**src/rtl/detect_window_counter_if.sv**
```systemverilog
// Handshake and result bundle between a window-counter requester and the counter.
interface detect_window_counter_if #(
    parameter int unsigned CNT_W = 8,
    parameter int unsigned WIN_W = 16
);
    logic             start;
    logic [WIN_W-1:0] win_len;
    logic             detect;
    logic             busy;
    logic             report_valid;
    logic [CNT_W-1:0] run_count;
    logic [CNT_W-1:0] hit_count;
    logic [CNT_W-1:0] longest_run;
    logic             overflow;

    modport master (
        output start, win_len, detect,
        input  busy, report_valid, run_count, hit_count, longest_run, overflow
    );

    modport slave (
        input  start, win_len, detect,
        output busy, report_valid, run_count, hit_count, longest_run, overflow
    );
endinterface

```
**src/rtl/detect_window_counter.sv**
```systemverilog
// Measures detect runs, high cycles and longest high stretch over a programmable
// window, publishing saturating results with a one-cycle report strobe.
module detect_window_counter #(
    parameter int unsigned CNT_W = 8,
    parameter int unsigned WIN_W = 16
) (
    input  logic                    clk,
    input  logic                    reset,
    detect_window_counter_if.slave  bus
);
    localparam logic [CNT_W-1:0] CNT_MAX = '1;

    typedef enum logic [1:0] {
        IDLE   = 2'd0,
        COUNT  = 2'd1,
        REPORT = 2'd2
    } state_e;

    state_e           state_q;
    logic [WIN_W-1:0] rem_q;
    logic [CNT_W-1:0] hit_acc_q, run_acc_q, cur_run_q, long_acc_q;
    logic             prev_det_q, ovf_acc_q;
    logic [CNT_W-1:0] hit_cnt_q, run_cnt_q, long_run_q;
    logic             overflow_q;

    logic [CNT_W-1:0] hit_acc_d, run_acc_d, cur_run_d, long_acc_d;
    logic             rise_c, sat_c;

    function automatic logic [CNT_W-1:0] sat_inc(input logic [CNT_W-1:0] v);
        return (v == CNT_MAX) ? v : v + CNT_W'(1);
    endfunction

    // Per-sample accumulator update, including this cycle's detect.
    always_comb begin
        rise_c     = bus.detect & ~prev_det_q;
        hit_acc_d  = bus.detect ? sat_inc(hit_acc_q) : hit_acc_q;
        run_acc_d  = rise_c ? sat_inc(run_acc_q) : run_acc_q;
        cur_run_d  = bus.detect ? sat_inc(cur_run_q) : '0;
        long_acc_d = (cur_run_d > long_acc_q) ? cur_run_d : long_acc_q;
        sat_c      = (bus.detect && ((hit_acc_q == CNT_MAX) || (cur_run_q == CNT_MAX)))
                   || (rise_c && (run_acc_q == CNT_MAX));
    end

    always_ff @(posedge clk or posedge reset) begin
        if (reset) begin
            state_q    <= IDLE;
            rem_q      <= '0;
            hit_acc_q  <= '0;
            run_acc_q  <= '0;
            cur_run_q  <= '0;
            long_acc_q <= '0;
            prev_det_q <= 1'b0;
            ovf_acc_q  <= 1'b0;
            hit_cnt_q  <= '0;
            run_cnt_q  <= '0;
            long_run_q <= '0;
            overflow_q <= 1'b0;
        end else begin
            case (state_q)
                IDLE: begin
                    if (bus.start && (bus.win_len != '0)) begin
                        rem_q      <= bus.win_len;
                        hit_acc_q  <= '0;
                        run_acc_q  <= '0;
                        cur_run_q  <= '0;
                        long_acc_q <= '0;
                        prev_det_q <= 1'b0;
                        ovf_acc_q  <= 1'b0;
                        state_q    <= COUNT;
                    end
                end
                COUNT: begin
                    hit_acc_q  <= hit_acc_d;
                    run_acc_q  <= run_acc_d;
                    cur_run_q  <= cur_run_d;
                    long_acc_q <= long_acc_d;
                    prev_det_q <= bus.detect;
                    ovf_acc_q  <= ovf_acc_q | sat_c;
                    rem_q      <= rem_q - WIN_W'(1);
                    // Last sample of the window: publish including this sample.
                    if (rem_q == WIN_W'(1)) begin
                        hit_cnt_q  <= hit_acc_d;
                        run_cnt_q  <= run_acc_d;
                        long_run_q <= long_acc_d;
                        overflow_q <= ovf_acc_q | sat_c;
                        state_q    <= REPORT;
                    end
                end
                REPORT:  state_q <= IDLE;
                default: state_q <= IDLE;
            endcase
        end
    end

    assign bus.busy         = (state_q == COUNT) || (state_q == REPORT);
    assign bus.report_valid = (state_q == REPORT);
    assign bus.run_count    = run_cnt_q;
    assign bus.hit_count    = hit_cnt_q;
    assign bus.longest_run  = long_run_q;
    assign bus.overflow     = overflow_q;
endmodule
```
**src/flat_wrapper.sv**
```systemverilog
// flat-port wrapper written by rule: the top's interface ports become plain ports
module detect_window_counter_flat 
#(
    parameter int unsigned CNT_W = 8,
    parameter int unsigned WIN_W = 16
)
  (clk, reset, bus_start, bus_win_len, bus_detect, bus_busy, bus_report_valid, bus_run_count, bus_hit_count, bus_longest_run, bus_overflow);
  detect_window_counter_if #(.CNT_W(CNT_W), .WIN_W(WIN_W)) bus_i ();
  input  logic clk;
  input  logic reset;
  input wire logic [$bits(bus_i.start)-1:0] bus_start;
  input wire logic [$bits(bus_i.win_len)-1:0] bus_win_len;
  input wire logic [$bits(bus_i.detect)-1:0] bus_detect;
  output wire logic [$bits(bus_i.busy)-1:0] bus_busy;
  output wire logic [$bits(bus_i.report_valid)-1:0] bus_report_valid;
  output wire logic [$bits(bus_i.run_count)-1:0] bus_run_count;
  output wire logic [$bits(bus_i.hit_count)-1:0] bus_hit_count;
  output wire logic [$bits(bus_i.longest_run)-1:0] bus_longest_run;
  output wire logic [$bits(bus_i.overflow)-1:0] bus_overflow;
  assign bus_i.start = bus_start;
  assign bus_i.win_len = bus_win_len;
  assign bus_i.detect = bus_detect;
  assign bus_busy = bus_i.busy;
  assign bus_report_valid = bus_i.report_valid;
  assign bus_run_count = bus_i.run_count;
  assign bus_hit_count = bus_i.hit_count;
  assign bus_longest_run = bus_i.longest_run;
  assign bus_overflow = bus_i.overflow;
  detect_window_counter #(.CNT_W(CNT_W), .WIN_W(WIN_W)) u_core (.clk(clk), .reset(reset), .bus(bus_i));
endmodule
```
**config.mk**
```make
export PLATFORM = asap7
export DESIGN_NAME = detect_window_counter_flat
export DESIGN_NICKNAME = d
export VERILOG_FILES = /design/src/rtl/detect_window_counter_if.sv /design/src/rtl/detect_window_counter.sv /design/src/flat_wrapper.sv
export SDC_FILE = /design/constraint.sdc
export NUM_CORES = 1
export LEC_CHECK = 0
export ABC_AREA = 1
export BUFFER_PORTS_ARGS = -buffer_cell BUFx2_ASAP7_75t_R
export CAP_MARGIN = 20
export CORE_ASPECT_RATIO = 1.4
export CORE_MARGIN = 2
export CORE_UTILIZATION = 65
export CORNER = BC
export DETAILED_ROUTE_END_ITERATION = 8
export GPL_ROUTABILITY_DRIVEN = 1
export PLACE_DENSITY = 0.84
export RECOVER_POWER = 50
export SLEW_MARGIN = 25
export SYNTH_ARGS = -nofsm -noshare
export SYNTH_HDL_FRONTEND = slang
export SYNTH_SLANG_ARGS = --single-unit
```
**constraint.sdc**
```tcl
# times in ps, capacitances in fF
create_clock -name clk -period 850 [get_ports clk]
set_clock_uncertainty 20 [all_clocks]
set_input_delay 255 -clock clk [delete_from_list [all_inputs] [get_ports clk]]
set_output_delay 255 -clock clk [all_outputs]
set_load 3 [all_outputs]
```
==> results.py, run 1 <==
metrics = {
    "sta": {
        "tightestPinTransition_ps": 158.6,
        "fin_crit_ps": 538.7,
        "setup_ws_ps": 311.3,
        "hold_viol": 0,
        "max_slew_margin_pct": 50.45,
        "maxSlewViolCount": 0,
        "setup_viol": 0,
        "period_share_pct": 63.38,
        "rsz0062_at_grt": "false",
        "max_freq_ghz": 1.856,
        "tns_ps": 0,
    },
    "setup_path": {
        "critical_path_class": "in -> reg",
        "cp_slowest_cell": "NOR2x1",
        "rr_worst_depth": 7,
        "cp_common_cell": "OR4x1",
        "critical_path_required_ps": 863,
        "max_stage_delay_ps": 74,
        "crit_path_end_kind": "register",
        "worstPathArrival_ps": 552,
        "startpoint_type": "primary input",
        "path_cells": "BUFx2, OR4x1, OR4x1, AND3x1, NOR2x1, INVx2, AND2x2, OAI21x1",
        "path_buf_inv": 2,
        "crit_family": "simple AND/OR/NAND/NOR gates",
        "critical_path_peak_fanout": 27,
        "r2r_end": "u_core.rem_q[5]$_DFFE_PP0P_",
        "r2r_start": "u_core.state_q[0]$_DFFE_PP0P_",
        "ff2ff_setup_slack_ps": 439,
    },
    "finish": {
        "final_common_cell": "INVx1",
        "nets": 685,
        "fin_area_um2": 83.82,
        "area_growth_pct": 13.62,
        "num_antenna_cells": 0,
        "drive_above_1_share_pct": 20.93,
        "mostFrequentLayoutCells": "88 x INVx1, 77 x DFFASRHQNx1, 77 x TIEHIx1",
    },
    "routing": {
        "avgRoutedWirePerCell_um": 1.949,
        "drtIter0Drc": 130,
        "wl_um": 1483,
        "drtAntennaViolNets": 0,
        "vias": 5271,
        "via_per_inst": 6.926,
        "dr.pass1.iters": 3,
        "drc": 0,
    },
    "clock_tree": {
        "cts-buffers-inserted": 9,
        "worstSkewPairLatency_ps": 49,
        "clock_path_buffers": 2,
        "postCtsResizedCells": 0,
        "ctsHoldBuffers": 0,
        "tritoncts": "done",
        "cts_max_level": 3,
        "post_cts.repair.setup_buffers": 0,
        "clock_sinks": 77,
        "clk_pin_slew_ps": 19,
        "root_buffer": "BUFx4",
    },
    "placed_design": {
        "placed_area_um2": 82.60,
        "place_congestion": 0.5674,
        "place_ws_ps": 262.3,
        "dpl.hpwl_um": 1143,
        "io_buffers": 46,
    },
    "pwr": {
        "vdd.ir_drop.worst_mv": 1.667,
        "p_per_area_nw_per_um2": 5852,
        "p_leak_nw": 44.05,
    },
    "flow_run": {
        "maxCapViolCount": 0,
    },
    "die": {
        "fp-row-count": 46,
        "die_w_um": 13.00,
        "die-area_um2": 215.9,
        "start_util_pct": 66.67,
        "ios": 47,
        "die_y_um": 16.60,
        "design.core.area_um2": 110.7,
    },
    "synthesis": {
        "synth-main-ff-cell": "DFFASRHQNx1",
        "ys_seq_area_share_pct": 39.57,
        "yosys_warnings": 1,
        "ys_ff_latch": 77,
        "async_flop_share_pct": 100.0,
        "synthCells": 548,
        "ys_types": 34,
        "syn_area_per_cell_um2": 0.1346,
        "syn_area_um2": 73.78,
    },
    "hold_path": {
        "hold_depth": 1,
        "min_to": "u_core.prev_det_q$_DFFE_PP0P_",
        "hp-start": "u_core.prev_det_q$_DFFE_PP0P_",
        "min_path_type": "reg -> reg",
    },
    "grt": {
        "grt_pass1_wl_um": 2399,
        "grt_overflow": 0,
        "grtUsageTotal_pct": 8.430,
        "grt_max_degree": 32,
        "grt_pass1_vias": 5053,
    },
    "run_status": {
        "outcome": "complete, no violations",
    },
}
-- routing by layer --
metal	wire, um	GRT usage, %
M2	457	16.48
M3	837	19.29
M4	143	2.330
M5	42	2.182
M6	0	0
M7	2	0.1812
-- where the power goes --
part	internal, mW	total (mW)	leakage (nW)	switching, mW
clock network	0.0441	0.0946	1.40	0.0504
logic	0.0905	0.197	33.8	0.106
registers	0.157	0.199	8.86	0.0424
total	0.291	0.490	44.0	0.199
-- state kept, by name (all words and copies together), names as in the netlist --
name / count
u_core.cur_run_q: 8
u_core.bus.run_count: 8
u_core.bus.longest_run: 8
u_core.ovf_acc_q: 1
u_core.bus.hit_count: 8
u_core.state_q: 2
u_core.run_acc_q: 8
u_core.rem_q: 16
u_core.long_acc_q: 8
u_core.prev_det_q: 1
u_core.hit_acc_q: 8
u_core.bus.overflow: 1
-- worst register-to-register path, stage delays in order, from the launching register on --
cell         delay, ps
DFFASRHQNx1         54
INVx1               44
AND2x2              52
NOR2x1              85
INVx2               82
AND3x1              44
AOI21x1              9
OAI21x1              8
-- metrics by stage --
stage | hold slack, ps | power [mW] | utilization (%) | cells
floorplan | 18.79 | 0.3762 | - | 624
global placement | 21.72 | 0.3935 | 73.69 | 742
detailed placement | 21.50 | 0.3982 | 74.64 | 746
CTS | 21.61 | 0.4905 | 76.21 | 761
global route | 22.70 | 0.5051 | 75.74 | 761
finish | 21.98 | 0.4905 | 75.74 | 761
-- worst max path at each step --
| stage | from | endpoint | depth (start not counted) |
|---|---|---|---|
| final | bus_win_len[3] | u_core.rem_q[11]$_DFFE_PP0P_ | 8 |
| after global routing | bus_win_len[3] | u_core.rem_q[11]$_DFFE_PP0P_ | 8 |
| after CTS | bus_win_len[3] | u_core.long_acc_q[1]$_DFFE_PP0P_ | 8 |
| after detailed placement | bus_win_len[3] | u_core.long_acc_q[1]$_DFFE_PP0P_ | 8 |
| after global placement | bus_win_len[3] | u_core.long_acc_q[1]$_DFFE_PP0P_ | 8 |
| after floorplan | bus_detect | u_core.long_acc_q[0]$_DFFE_PP0P_ | 11 |
-- final cells by class --
class                           count  area, um2
Timing Repair Buffer               51      3.995
Tap cell                           92      2.683
Tie cell                           77      3.368
Multi-Input combinational cell    357      38.68
Fill cell                         560      26.84
Clock buffer                       11      1.385
Sequential cell                    77      29.19
Clock inverter                      4     0.3499
Inverter                           92      4.170
-- logic make-up after synthesis --
group	count (synthesis)	share of synthesized area, %
AND/OR/NAND/NOR	178	24.82
AO/OA/AOI/OAI	162	23.87
buffers and inverters	113	7.945
flip-flops	77	39.57
XOR/XNOR	17	3.735
other	1	0.05929
-- synthesized netlist by cell type (all sizes together), types with 2 or more instances --
cell | n | share of area (%)
OA21 | 19 | 2.6
NOR2 | 66 | 8.2
XNOR2 | 2 | 0.43
OR4 | 9 | 1.2
AO21 | 50 | 5.9
AND2 | 16 | 1.9
INV | 92 | 5.7
BUF | 21 | 2.3
DFFASRHQN | 77 | 40
NAND3 | 14 | 3.0
NOR3 | 4 | 1.0
AND4 | 4 | 0.55
OAI21 | 35 | 5.5
XOR2 | 15 | 3.3
NAND2 | 41 | 5.7
AO32 | 15 | 2.4
AND5 | 4 | 0.63
AND3 | 17 | 2.0
AOI21 | 24 | 3.8
OR2 | 2 | 0.28
OAI22 | 11 | 2.2
AO22 | 7 | 1.2
No activity file was read; power rests on OpenSTA's default activity.
==> run 2: changes to the inputs <==
CORE_UTILIZATION = 61   (was 65)
PLACE_DENSITY = 0.8   (was 0.84)
clock period = 550 ps   (was 850 ps; I/O delays follow)
==> run 2 against run 1 <==
Effect of this change:
- critical endpoint is now bus_busy
- via count barely moved
- highest routed layer is now M5
- critical path type is now reg -> out
- the flow now finishes with violations (capacitance limit, slew limit)
- sequential cell count did not move
- largest cell class unchanged
- core utilization fell by 4.6 points
- count of clock-buffer cells in the layout did not move
- power rose by 51%
==> results.py, run 2 (synthesis results as in run 1) <==
metrics = {
    "finish": {
        "largest_register_ffs": 16,
        "final_common_cell": "INVx1",
        "fin_area_um2": 83.40,
        "drive_above_1_share_pct": 20.93,
        "mostFrequentLayoutCells": "88 x INVx1, 77 x DFFASRHQNx1, 77 x TIEHIx1",
        "fillers": 622,
        "final_util_pct": 71.17,
        "num_antenna_cells": 0,
        "area_growth_pct": 13.04,
        "nets": 684,
        "top_register": "u_core.rem_q",
    },
    "grt": {
        "grt_max_degree": 60,
        "grt_use_m4_pct": 2.225,
        "use_m2_pct": 15.22,
        "grt_pass1_wl_um": 2384,
        "grt_overflow": 0,
        "use_m3_pct": 18.70,
        "busiest_layer": "M3",
        "grtUsageTotal_pct": 7.983,
        "grt_pass1_vias": 5002,
    },
    "clock_tree": {
        "postCtsResizedCells": 0,
        "ctsHoldBuffers": 0,
        "clock_sinks": 77,
        "cts-buffers-inserted": 9,
        "post_cts.repair.setup_buffers": 0,
        "clock_path_buffers": 2,
        "clk_pin_slew_ps": 18,
        "cts_max_level": 3,
        "worstSkewPairLatency_ps": 49,
        "tritoncts": "done",
        "root_buffer": "BUFx4",
    },
    "die": {
        "fp-row-count": 47,
        "die_y_um": 17.01,
        "design.core.area_um2": 117.2,
        "die-area_um2": 226.2,
        "start_util_pct": 62.96,
        "die_w_um": 13.29,
        "ios": 47,
    },
    "run_status": {
        "outcome": "finished, violations left",
        "violations": "capacitance limit, slew limit",
    },
    "routing": {
        "avgRoutedWirePerCell_um": 1.928,
        "drc": 0,
        "drtIter0Drc": 125,
        "via_per_inst": 6.915,
        "drtAntennaViolNets": 0,
        "vias": 5276,
        "dr.pass1.iters": 3,
        "wl_um": 1471,
    },
    "sta": {
        "worst_hold_slack_ps": 21.42,
        "max_freq_ghz": 2.329,
        "tightestPinTransition_ps": 373.2,
        "max_slew_margin_pct": -16.63,
        "hold_viol": 0,
        "fin_crit_ps": 429.3,
        "setup_viol": 0,
        "tns_ps": 0,
        "maxSlewViolCount": 60,
        "rsz0062_at_grt": "false",
        "period_share_pct": 78.05,
    },
    "placed_design": {
        "dpl.hpwl_um": 1117,
        "place_congestion": 0.5631,
        "io_buffers": 46,
        "placed_area_um2": 81.87,
    },
    "hold_path": {
        "min_path_type": "reg -> reg",
        "hp-start": "u_core.prev_det_q$_DFFE_PP0P_",
        "min_to": "u_core.prev_det_q$_DFFE_PP0P_",
        "hold_depth": 1,
    },
    "setup_path": {
        "r2r_end": "u_core.rem_q[14]$_DFFE_PP0P_",
        "critical_path_peak_fanout": 22,
        "ff2ff_setup_slack_ps": 187,
        "r2r_start": "u_core.state_q[0]$_DFFE_PP0P_",
        "crit_path_end_kind": "output pin",
        "worstPathArrival_ps": 244,
        "rr_worst_depth": 7,
        "startpoint_type": "register",
        "critical_path_required_ps": 365,
        "critical_path_class": "reg -> out",
    },
    "pwr": {
        "p_sw_mw": 0.3037,
        "switching_share_pct": 40.97,
        "p_seq_share_pct": 41.4,
        "p_per_area_nw_per_um2": 8890,
        "p_leak_nw": 43.36,
        "internal_power_mw": 0.4376,
        "vdd.ir_drop.worst_mv": 3.254,
        "finalPower_mw": 0.7414,
        "clkPwrFrac_pct": 18.0,
        "combPwrFrac_pct": 40.6,
    },
    "flow_run": {
        "maxCapViolCount": 1,
    },
}
-- run 2: cell count changes in the layout (fill, tap and decap cells not counted), sizes merged --
cell,change
INV,+1
BUF,-1
-- run 2: power by group through the flow --
stage	logic [mW]	clock network, mW	registers [mW]
after global placement	0.294	0	0.310
after detailed placement	0.300	0	0.310
after CTS	0.301	0.134	0.306
final	0.301	0.133	0.307
after floorplan	0.281	0	0.300
after global routing	0.314	0.141	0.310
-- run 2: cell type report --
| cell class | instances | area [um2] | share of cell area, % |
|---|---|---|---|
| Inverter | 92 | 4.170 | 5.000 |
| Timing Repair Buffer | 50 | 3.660 | 4.388 |
| Tap cell | 94 | 2.741 | 3.287 |
| Sequential cell | 77 | 29.19 | 35.00 |
| Tie cell | 77 | 3.368 | 4.038 |
| Clock buffer | 11 | 1.166 | 1.399 |
| Multi-Input combinational cell | 357 | 38.68 | 46.38 |
| Clock inverter | 5 | 0.4228 | 0.5070 |
-- run 2: per-stage QoR --
stage               worst slack [ps]  cells
finish                         120.7    763
global route                   111.9    763
CTS                            122.0    763
detailed placement             95.64    747
global placement               104.4    747
floorplan                      158.0    624
-- run 2: worst max path at each step --
stage / from / endpoint / slack (ps) / cells past startpoint
after floorplan: bus_detect / u_core.long_acc_q[0]$_DFFE_PP0P_ / 158 / 11
after global placement: bus_detect / u_core.long_acc_q[1]$_DFFE_PP0P_ / 104 / 10
after detailed placement: bus_detect / u_core.long_acc_q[1]$_DFFE_PP0P_ / 96 / 10
after CTS: u_core.state_q[0]$_DFFE_PP0P_ / bus_busy / 122 / 4
after global routing: u_core.state_q[0]$_DFFE_PP0P_ / bus_busy / 112 / 4
final: u_core.state_q[0]$_DFFE_PP0P_ / bus_busy / 121 / 4
-- run 2: worst max-delay path: stages (launching register included) --
cell and delay, ps:
DFFASRHQNx1 53, INVx1 40, AND2x2 51, OR2x2 28
BUFx2 17
-- run 2: layer usage --
metal | up-vias | wire [um]
M1 | 1972 | -
M2 | 2950 | 475
M3 | 315 | 818
M4 | 39 | 129
M5 | 0 | 48
M6 | 0 | 0
M7 | - | 0
==> run 3: changes to the inputs <==
ABC_AREA = 0   (was 1)
CORE_UTILIZATION = 54   (was 61)
PLACE_DENSITY = 0.75   (was 0.8)
clock period = 350 ps   (was 550 ps; I/O delays follow)
==> run 3 against run 2 <==
Effect of this change:
- the run now ends clean
- synthesized area fell by 6.4%
- via count rose by 1.5%
- register-to-register slack got worse by 170 ps
- global-route usage fell by 0.19 points
- wire length rose by 1.9%
- count of clock-buffer cells in the layout rose by 1
- critical endpoint is now u_core.bus.longest_run[2]$_DFFE_PP0P_
==> results.py, run 3 <==
metrics = {
    "finish": {
        "drive_above_1_share_pct": 27.66,
        "fin_area_um2": 80.12,
        "nets": 655,
        "mostFrequentLayoutCells": "77 x DFFASRHQNx1, 77 x TIEHIx1, 70 x INVx1",
        "num_antenna_cells": 0,
        "largest_register_ffs": 16,
        "final_util_pct": 65.05,
        "area_growth_pct": 16.00,
        "top_register": "u_core.rem_q",
        "finalNonFillerCells": 736,
    },
    "routing": {
        "dr_wl_m3_um": 822,
        "drtAntennaViolNets": 0,
        "wl_um": 1499,
        "via_per_inst": 7.274,
        "dr.pass1.iters": 4,
        "m2_length_um": 493,
        "drtIter0Drc": 182,
        "vias": 5354,
        "drc": 0,
        "route.m4.wl_um": 130,
        "avgRoutedWirePerCell_um": 2.037,
    },
    "synthesis": {
        "syn_area_per_cell_um2": 0.1368,
        "synth_common_cells": "77 x DFFASRHQNx1, 71 x INVx1, 49 x AO21x1",
        "ys_seq_area_share_pct": 42.26,
        "synth_top_area_share_pct": 42.26,
        "async_flop_share_pct": 100.0,
        "synthTopCellsByArea": "DFFASRHQNx1 42%, AO21x1 6.2%, INVx1 4.5%",
        "synth-main-ff-cell": "DFFASRHQNx1",
        "synthCells": 505,
        "yosysTopAreaCell": "DFFASRHQNx1",
        "yosys_warnings": 1,
        "synth.most_common_cell": "DFFASRHQNx1",
        "syn_area_um2": 69.07,
        "ys_types": 38,
        "ys_ff_latch": 77,
    },
    "placed_design": {
        "io_buffers": 46,
        "placed_area_um2": 78.51,
        "place_congestion": 0.5828,
        "dpl.hpwl_um": 1127,
        "place_ws_ps": 11.12,
        "dp_cells": 720,
    },
    "clock_tree": {
        "cts_max_level": 3,
        "clk_pin_slew_ps": 19,
        "clock_sinks": 77,
        "tritoncts": "done",
        "root_buffer": "BUFx4",
        "postCtsResizedCells": 0,
        "post_cts.repair.setup_buffers": 0,
        "clock_path_buffers": 2,
        "worstSkewPairLatency_ps": 48,
        "cts-buffers-inserted": 9,
        "ctsHoldBuffers": 0,
    },
    "hold_path": {
        "hold_depth": 1,
        "min_to": "u_core.bus.hit_count[7]$_DFFE_PP0P_",
        "hp-start": "u_core.bus.hit_count[7]$_DFFE_PP0P_",
        "min_path_type": "reg -> reg",
    },
    "grt": {
        "grtUsageTotal_pct": 7.794,
        "grt_overflow": 0,
        "grt_pass1_wl_um": 2411,
        "grt_pass1_vias": 4920,
        "grt_max_degree": 78,
    },
    "pwr": {
        "vdd.ir_drop.worst_mv": 3.741,
        "p_per_area_nw_per_um2": 12420,
        "p_leak_nw": 43.21,
        "finalPower_mw": 0.9949,
    },
    "setup_path": {
        "worstPathArrival_ps": 360,
        "critical_path_peak_fanout": 12,
        "r2r_start": "u_core.cur_run_q[3]$_DFFE_PP0P_",
        "startpoint_type": "register",
        "crit_path_end_kind": "register",
        "critical_path_class": "reg -> reg",
        "rr_worst_depth": 10,
        "r2r_end": "u_core.bus.longest_run[2]$_DFFE_PP0P_",
        "ff2ff_setup_slack_ps": 14,
        "critical_path_required_ps": 374,
    },
    "die": {
        "fp-row-count": 48,
        "die_w_um": 13.56,
        "die-area_um2": 235.7,
        "design.core.area_um2": 123.2,
        "start_util_pct": 56.07,
        "die_y_um": 17.38,
        "ios": 47,
    },
    "run_status": {
        "outcome": "complete, no violations",
    },
    "sta": {
        "setup_viol": 0,
        "setup_ws_ps": 14.38,
        "hold_viol": 0,
        "max_freq_ghz": 2.980,
        "maxSlewViolCount": 0,
        "max_slew_margin_pct": 12.58,
        "worst_hold_slack_ps": 19.26,
        "tightestPinTransition_ps": 279.7,
        "fin_crit_ps": 335.6,
        "rsz0062_at_grt": "false",
        "tns_ps": 0,
        "period_share_pct": 95.89,
    },
    "flow_run": {
        "maxCapViolCount": 0,
    },
}
[run 3: kinds of logic after synthesis]
group           share of synthesized area (%)
compound gates                          26.05
other cells                           0.06333
buf+inv                                 7.600
fa+ha+maj                              0.1900
flops                                   42.26
simple gates                            20.58
xor+xnor                                3.251
[run 3: final cells by class]
cell class | count | area (um2)
fillers | 680 | 43.05
multi-input cells | 331 | 34.58
flip-flops and latches | 77 | 29.19
repair buffers | 68 | 5.293
tie cells | 77 | 3.368
inverters | 71 | 3.120
well taps | 96 | 2.799
clock buffers | 12 | 1.400
clock inverters | 4 | 0.3645
[run 3: how the worst max path moves through the flow]
stage | start | to | slack, ps | cells past startpoint
finish | u_core.cur_run_q[3]$_DFFE_PP0P_ | u_core.bus.longest_run[2]$_DFFE_PP0P_ | 14 | 10
global route | u_core.cur_run_q[3]$_DFFE_PP0P_ | u_core.bus.longest_run[2]$_DFFE_PP0P_ | 7 | 10
CTS | u_core.state_q[0]$_DFFE_PP0P_ | bus_busy | 16 | 4
detailed placement | bus_detect | u_core.bus.longest_run[3]$_DFFE_PP0P_ | 11 | 9
global placement | bus_detect | u_core.bus.longest_run[3]$_DFFE_PP0P_ | 13 | 9
floorplan | bus_win_len[7] | u_core.rem_q[2]$_DFFE_PP0P_ | 7 | 9
[run 3: per-layer routing]
layer	up-vias	track usage (%)	part of all wire, %
M1	1972	-	-
M2	3002	16.05	33
M3	328	17.05	55
M4	52	2.090	8.7
M5	0	2.416	3.5
M6	0	0	0
M7	-	0	0
[run 3: worst max-delay path, cell delays in order (launching register included)]
cell and delay (ps):
DFFASRHQNx1 48, OR4x2 51, OR3x1 30, AND3x2 21, MAJx2 24, OR4x1 28
OA221x2 30, BUFx3 23, AND3x1 17, OR3x1 20, OA21x2 13
[run 3: report_power, final]
group,internal (mW),switching [mW]
Clock,0.105,0.123
Sequential,0.345,0.0957
Combinational,0.170,0.156
